==> src/rtl/pipe_ctrl_pkg.sv <==
// Shared types and constants for the pipeline hazard controller.
package pipe_ctrl_pkg;

    typedef enum logic [2:0] {
        ST_RUN      = 3'd0,
        ST_LD_STALL = 3'd1,
        ST_RAW_WAIT = 3'd2,
        ST_MEM_WAIT = 3'd3,
        ST_FLUSH    = 3'd4
    } state_t;

    localparam logic [1:0] FWD_REG = 2'b00;
    localparam logic [1:0] FWD_XM  = 2'b01;
    localparam logic [1:0] FWD_MW  = 2'b10;

    // Control word loaded into DX when a bubble is inserted.
    typedef struct packed {
        logic reg_write;
        logic mem_read;
        logic branch;
    } dx_ctrl_t;

    localparam dx_ctrl_t NOP_CTRL = '{reg_write: 1'b0, mem_read: 1'b0, branch: 1'b0};

    function automatic logic reg_match(input logic we, input logic [4:0] rd, input logic [4:0] rs);
        return we && (rd != 5'd0) && (rd == rs);
    endfunction

endpackage

==> src/rtl/sat_counter.sv <==
// Saturating up-counter with synchronous clear; used for the stall/flush performance counters.
module sat_counter #(
    parameter int W = 16
) (
    input  logic         clk,
    input  logic         rst_n,
    input  logic         inc,
    input  logic         clr,
    output logic [W-1:0] q
);

    always_ff @(posedge clk or negedge rst_n) begin
        if (!rst_n)
            q <= '0;
        else if (clr)
            q <= '0;
        else if (inc && (q != {W{1'b1}}))
            q <= q + 1'b1;
    end

endmodule

==> src/rtl/pipe_hazard_ctrl.sv <==
// Stall/flush sequencer for the 5-stage pipeline.
// Build option: define HAZARD_FORWARD_EN to resolve ALU RAW hazards by forwarding instead of stalling.
//
// state       | meaning
// ST_RUN      | normal issue; hazards, memory wait and branches detected here
// ST_LD_STALL | cycle after the single load-use bubble
// ST_RAW_WAIT | extra stall cycles until the producer is written back (cnt counts down)
// ST_MEM_WAIT | pipeline frozen while data memory is busy
// ST_FLUSH    | extra squash cycles after a taken branch (cnt counts down)
module pipe_hazard_ctrl
    import pipe_ctrl_pkg::*;
#(
    parameter int RAW_WAIT_CYC = 3,
    parameter int FLUSH_CYC    = 1,
    parameter int CNT_W        = 16
) (
    input  logic             clk,
    input  logic             rst_n,
    input  logic [4:0]       id_rs,
    input  logic [4:0]       id_rt,
    input  logic             id_uses_rt,
    input  logic [4:0]       DX_RD,
    input  logic             DX_RegWrite,
    input  logic             DX_MemRead,
    input  logic [4:0]       XM_RD,
    input  logic             XM_RegWrite,
    input  logic             XF_Branch,
    input  logic             mem_busy,
    output logic             pc_hold,
    output logic             dx_bubble,
    output logic             flush_fd,
    output logic             flush_dx,
    output logic             xm_hold,
    output logic [1:0]       fwd_a,
    output logic [1:0]       fwd_b,
    output logic [CNT_W-1:0] stall_cnt,
    output logic [CNT_W-1:0] flush_cnt
);

    localparam logic [2:0] FLUSH_RELOAD = 3'(FLUSH_CYC - 1);
    localparam logic [2:0] RAW_RELOAD   = 3'(RAW_WAIT_CYC - 1);

    state_t     state, nxt_state;
    logic [2:0] cnt, nxt_cnt;

    logic pc_hold_c, dx_bubble_c, flush_c, xm_hold_c, flush_inc;
    logic m_dx_a, m_dx_b, m_xm_a, m_xm_b;
    logic hz_dx, hz_xm, stall_hz;
    logic [2:0] stall_reload;
    state_t     stall_state;

    assign m_dx_a = reg_match(DX_RegWrite, DX_RD, id_rs);
    assign m_dx_b = id_uses_rt && reg_match(DX_RegWrite, DX_RD, id_rt);
    assign m_xm_a = reg_match(XM_RegWrite, XM_RD, id_rs);
    assign m_xm_b = id_uses_rt && reg_match(XM_RegWrite, XM_RD, id_rt);
    assign hz_dx  = m_dx_a || m_dx_b;
    assign hz_xm  = m_xm_a || m_xm_b;

`ifdef HAZARD_FORWARD_EN
    assign stall_hz     = hz_dx && DX_MemRead;
    assign stall_reload = 3'd0;
    assign stall_state  = ST_LD_STALL;
`else
    logic unused_mem_read;
    assign unused_mem_read = DX_MemRead;
    assign stall_hz     = hz_dx || hz_xm;
    assign stall_reload = hz_dx ? RAW_RELOAD : 3'd1;
    // A zero reload means the detecting cycle alone covers the hazard.
    assign stall_state  = (stall_reload == 3'd0) ? ST_RUN : ST_RAW_WAIT;
`endif

    always_comb begin
        pc_hold_c   = 1'b0;
        dx_bubble_c = 1'b0;
        flush_c     = 1'b0;
        xm_hold_c   = 1'b0;
        flush_inc   = 1'b0;
        nxt_state   = state;
        nxt_cnt     = cnt;
        if (XF_Branch) begin
            flush_c   = 1'b1;
            flush_inc = 1'b1;
            if (FLUSH_CYC > 1) begin
                nxt_state = ST_FLUSH;
                nxt_cnt   = FLUSH_RELOAD;
            end else begin
                nxt_state = ST_RUN;
                nxt_cnt   = 3'd0;
            end
        end else begin
            case (state)
                ST_RUN, ST_LD_STALL: begin
                    nxt_state = ST_RUN;
                    if (mem_busy) begin
                        pc_hold_c = 1'b1;
                        xm_hold_c = 1'b1;
                        nxt_state = ST_MEM_WAIT;
                    end else if (state == ST_RUN && stall_hz) begin
                        pc_hold_c   = 1'b1;
                        dx_bubble_c = 1'b1;
                        nxt_state   = stall_state;
                        nxt_cnt     = stall_reload;
                    end
                end
                ST_MEM_WAIT: begin
                    if (mem_busy) begin
                        pc_hold_c = 1'b1;
                        xm_hold_c = 1'b1;
                    end else begin
                        nxt_state = ST_RUN;
                    end
                end
                ST_RAW_WAIT: begin
                    if (cnt != 3'd0) begin
                        pc_hold_c   = 1'b1;
                        dx_bubble_c = 1'b1;
                        nxt_cnt     = cnt - 3'd1;
                    end
                    if (cnt <= 3'd1)
                        nxt_state = ST_RUN;
                end
                ST_FLUSH: begin
                    flush_c = 1'b1;
                    if (cnt != 3'd0)
                        nxt_cnt = cnt - 3'd1;
                    if (cnt <= 3'd1)
                        nxt_state = ST_RUN;
                end
                default: begin
                    nxt_state = ST_RUN;
                    nxt_cnt   = 3'd0;
                end
            endcase
        end
    end

    always_ff @(posedge clk or negedge rst_n) begin
        if (!rst_n) begin
            state <= ST_RUN;
            cnt   <= 3'd0;
        end else begin
            state <= nxt_state;
            cnt   <= nxt_cnt;
        end
    end

    // Outputs drop the moment reset asserts, regardless of the inputs.
    assign pc_hold   = rst_n && pc_hold_c;
    assign dx_bubble = rst_n && dx_bubble_c;
    assign flush_fd  = rst_n && flush_c;
    assign flush_dx  = rst_n && flush_c;
    assign xm_hold   = rst_n && xm_hold_c;

`ifdef HAZARD_FORWARD_EN
    logic [1:0] fwd_a_q, fwd_b_q;

    // Selects follow the ID instruction into EX; the DX producer then sits in XM and wins.
    always_ff @(posedge clk or negedge rst_n) begin
        if (!rst_n) begin
            fwd_a_q <= FWD_REG;
            fwd_b_q <= FWD_REG;
        end else if (!xm_hold_c) begin
            if (dx_bubble_c || flush_c) begin
                fwd_a_q <= FWD_REG;
                fwd_b_q <= FWD_REG;
            end else begin
                fwd_a_q <= m_dx_a ? FWD_XM : (m_xm_a ? FWD_MW : FWD_REG);
                fwd_b_q <= m_dx_b ? FWD_XM : (m_xm_b ? FWD_MW : FWD_REG);
            end
        end
    end

    assign fwd_a = fwd_a_q;
    assign fwd_b = fwd_b_q;
`else
    assign fwd_a = FWD_REG;
    assign fwd_b = FWD_REG;
`endif

    sat_counter #(.W(CNT_W)) u_stall_cnt (
        .clk   (clk),
        .rst_n (rst_n),
        .inc   (pc_hold),
        .clr   (1'b0),
        .q     (stall_cnt)
    );

    sat_counter #(.W(CNT_W)) u_flush_cnt (
        .clk   (clk),
        .rst_n (rst_n),
        .inc   (rst_n && flush_inc),
        .clr   (1'b0),
        .q     (flush_cnt)
    );

endmodule
==> config.mk <==
export PLATFORM = asap7
export DESIGN_NAME = pipe_hazard_ctrl
export DESIGN_NICKNAME = d
export VERILOG_FILES = /design/src/rtl/pipe_ctrl_pkg.sv /design/src/rtl/sat_counter.sv /design/src/rtl/pipe_hazard_ctrl.sv
export SDC_FILE = /design/constraint.sdc
export NUM_CORES = 1
export LEC_CHECK = 0
export BUFFER_PORTS_ARGS = -buffer_cell BUFx4_ASAP7_75t_R
export CAP_MARGIN = 20
export CORE_MARGIN = 1.5
export CORE_UTILIZATION = 40
export CORNER = BC
export CTS_BUF_LIST = BUFx4_ASAP7_75t_R
export DETAILED_ROUTE_END_ITERATION = 6
export PLACE_DENSITY = 0.66
export REMOVE_ABC_BUFFERS = 1
export SYNTH_ARGS = -nofsm -noshare
export SYNTH_HDL_FRONTEND = slang
export SYNTH_HIERARCHICAL = 1
export SYNTH_MINIMUM_KEEP_SIZE = 0
export SYNTH_SLANG_ARGS = --single-unit
==> constraint.sdc <==
# times in ps, capacitances in fF
create_clock -name clk -period 376 [get_ports clk]
set_input_delay 56.4 -clock clk [delete_from_list [all_inputs] [get_ports clk]]
set_output_delay 56.4 -clock clk [all_outputs]
set_load 2 [all_outputs]
==> results.ini <==
[clocking]
clk_pin_slew_ps=17
clock_latency_ps=42
cts.sinks=37
cts_buffer_depth=2
cts-hold-fix-buffers=0
cts_tree=done
cts_root_buf=BUFx4
post_cts_resized=0
h-tree-depth=2
cts_setup_buffers=0
cts_buffers=5

[setup_path]
cp_num_buf_inv=2
crit_chain=BUFx4 > XNOR2x1 > OA211x2 > AO32x1 > AO32x2 > OA21x2 > OA21x2 > BUFx4
cp_top_family=compound AO/OA/AOI/OAI gates
cp-end-kind=primary output
crit_type=in -> out
max_stage_delay_ps=34
start_kind=input pin
worstPathMaxFanout=6
arrival_ps=235
critPathRequiredTime_ps=320
slowest_stage=AO32x2

[sta]
fin_setup_tns_ps=0
final-hold-violation-count=0
drv_slew=0
finalCritPeriodShare_pct=77.6
rsz0062_at_grt=false
setup_viol=0
clock_skew_ps=2.64
finalWorstSetupSlack_ps=84.4
relSlewSlack_pct=81.6
period_needed_ps=292
achievable-frequency_mhz=3430
holdWs_ps=16.4
max_slew.worst_pin.slew_ps=58.9

[grt]
grt_pass1_vias=2638
grt_use_total_pct=5.55
grt_pass1_wl_um=1200
grt-ovfl-total=0
grt_max_degree=26

[placement]
place_area_um2=46.3
dpl.hpwl_um=584
port_buffers=63
dp_slack_ps=48.3
routabilityCongestion=0.499

[cells_and_area]
final_layout_size_suffix_gt1_share_pct=38.5
n_antenna_cell=0
stdcell_area_um2=47.0
nets=404
area.growth.synth_to_final_pct=27.7
fill_cells=520

[synthesis]
avgSynthCellArea_um2=0.135
ys_seq_elements=37
synth_cell_type_count=37
ys.warnings.count=34
synth.top_cells.by_count=INVx1, DFFASRHQNx1, AND3x1
yosysTopAreaCell=DFFASRHQNx1
syn_inst=273
synthesis.area_um2=36.8
ys_seq_area_share_pct=38.1
synthTopCellsByArea=DFFASRHQNx1, XNOR2x2, AND3x1
ys_async_sr_fraction_pct=100
yosysMostFrequentCell=INVx1
synth_top_flop_cell=DFFASRHQNx1
netlist.area_leader.share_pct=38.1

[detailed_routing]
drt_first_iter_violations=66
wirelength_um=719
ant_nets=0
m4_length_um=55
route.detailed.drc=0
m2_length_um=274
wl_m3_um=355
wl_per_cell_um=1.61
vias=2690
viasPerCell=6.02
dr.pass1.iters=2

[min_path]
min_path_type=in -> async

[run]
drv_cap=0

[floorplanning]
start_util_pct=40.7
die_w_um=12.6
num_io_pins=69
die-area_um2=158
num_rows=35
fp.coreArea_um2=90.3
die_y_um=12.6

[status]
status=finished, final reports clean

[pwr]
power_density_nw_per_um2=5160
power_mw=0.242
p_leak_nw=25.9
ir_drop_v=0.00172

[per-stage QoR]
step | std cells | util, %
2_1_floorplan | 305 | -
3_3_place_gp | 439 | 51.2
3_5_place_dp | 439 | 51.2
4_1_cts | 447 | 52.0
5_1_grt | 447 | 52.0
6_report | 447 | 52.0
[report_power, final]
group          switching (mW)  leakage (nW)  total [mW]  internal [mW]
sequential            0.00478          3.71      0.0901         0.0853
clock                  0.0512         0.478      0.0857         0.0345
combinational          0.0309          21.7      0.0664         0.0355
total                  0.0868          25.9       0.242          0.155
[cell type report]
type                       count  area [µm²]  share of cell area (%)
timing repair buffer          64        6.52                    13.9
tap                           70        2.04                    4.35
tie                           47        2.06                    4.38
inverter                      43        1.91                    4.07
multi-input combinational    178        19.7                    42.0
clock inverter                 3       0.175                   0.373
clock buffer                   5       0.510                    1.09
sequential                    37        14.0                    29.9
[state kept, by name, summed over array words and instances, names as in the netlist]
name,count
u_flush_cnt/q,16
u_stall_cnt/q,16
cnt,3
state,2
[logic make-up after synthesis]
family / after synthesis / share of synthesized area [%]
AND/OR/NAND/NOR: 105 / 28.3
AO/OA/AOI/OAI: 49 / 14.8
buffers and inverters: 54 / 7.77
XOR/XNOR: 24 / 10.6
flip-flops: 37 / 38.1
other: 4 / 0.476
[per-layer routing]
layer,track usage [%],vias to the layer above,part of all wire [%]
M1,-,1070,-
M2,11.6,1455,38
M3,11.1,123,49
M4,2.14,42,7.6
M5,2.32,0,4.7
M6,0,0,0
M7,0,-,0
[cell usage in the layout (no fill, tap or decap), types with 2 or more instances in the layout]
cell,netlist,final
AO32x1,4,4
OR3x1,7,7
NAND2x1,15,15
INVx1,41,41
OR2x2,3,3
OR3x4,4,4
XNOR2x2,20,20
OR2x4,2,2
OR3x2,6,6
INVx2,2,5
OR4x2,7,7
NOR2x1,7,7
OAI21x1,8,8
OR4x1,10,10
AND2x4,3,3
AND2x2,10,10
TIEHIx1,3,37
OA211x2,4,4
AND3x2,2,2
OA21x2,6,6
AOI21x1,6,6
TIELOx1,1,10
AOI211x1,3,3
AND3x1,25,25
XNOR2x1,3,3
AO21x1,15,15
BUFx4,0,68
DFFASRHQNx1,37,37
[final timing paths]
| check | from | endpoint | slack [ps] | cells past startpoint |
|---|---|---|---|---|
| max | DX_RD[2] | pc_hold | 84 | 8 |
| min | rst_n | u_flush_cnt/q[11]$_DFFE_PN0P_ | 16 | 1 |
| max reg2reg | state[0]$_DFFE_PN0P_ | u_stall_cnt/q[13]$_DFFE_PN0P_ | 102 | 9 |
| min reg2reg | u_stall_cnt/q[15]$_DFFE_PN0P_ | u_stall_cnt/q[15]$_DFFE_PN0P_ | 42 | 1 |
| max in group asynchronous | rst_n | u_stall_cnt/q[1]$_DFFE_PN0P_ | 313 | 2 |
| min in group clk | XF_Branch | cnt[2]$_DFFE_PN0P_ | 28 | 2 |
(Power assumes the default switching activity.)
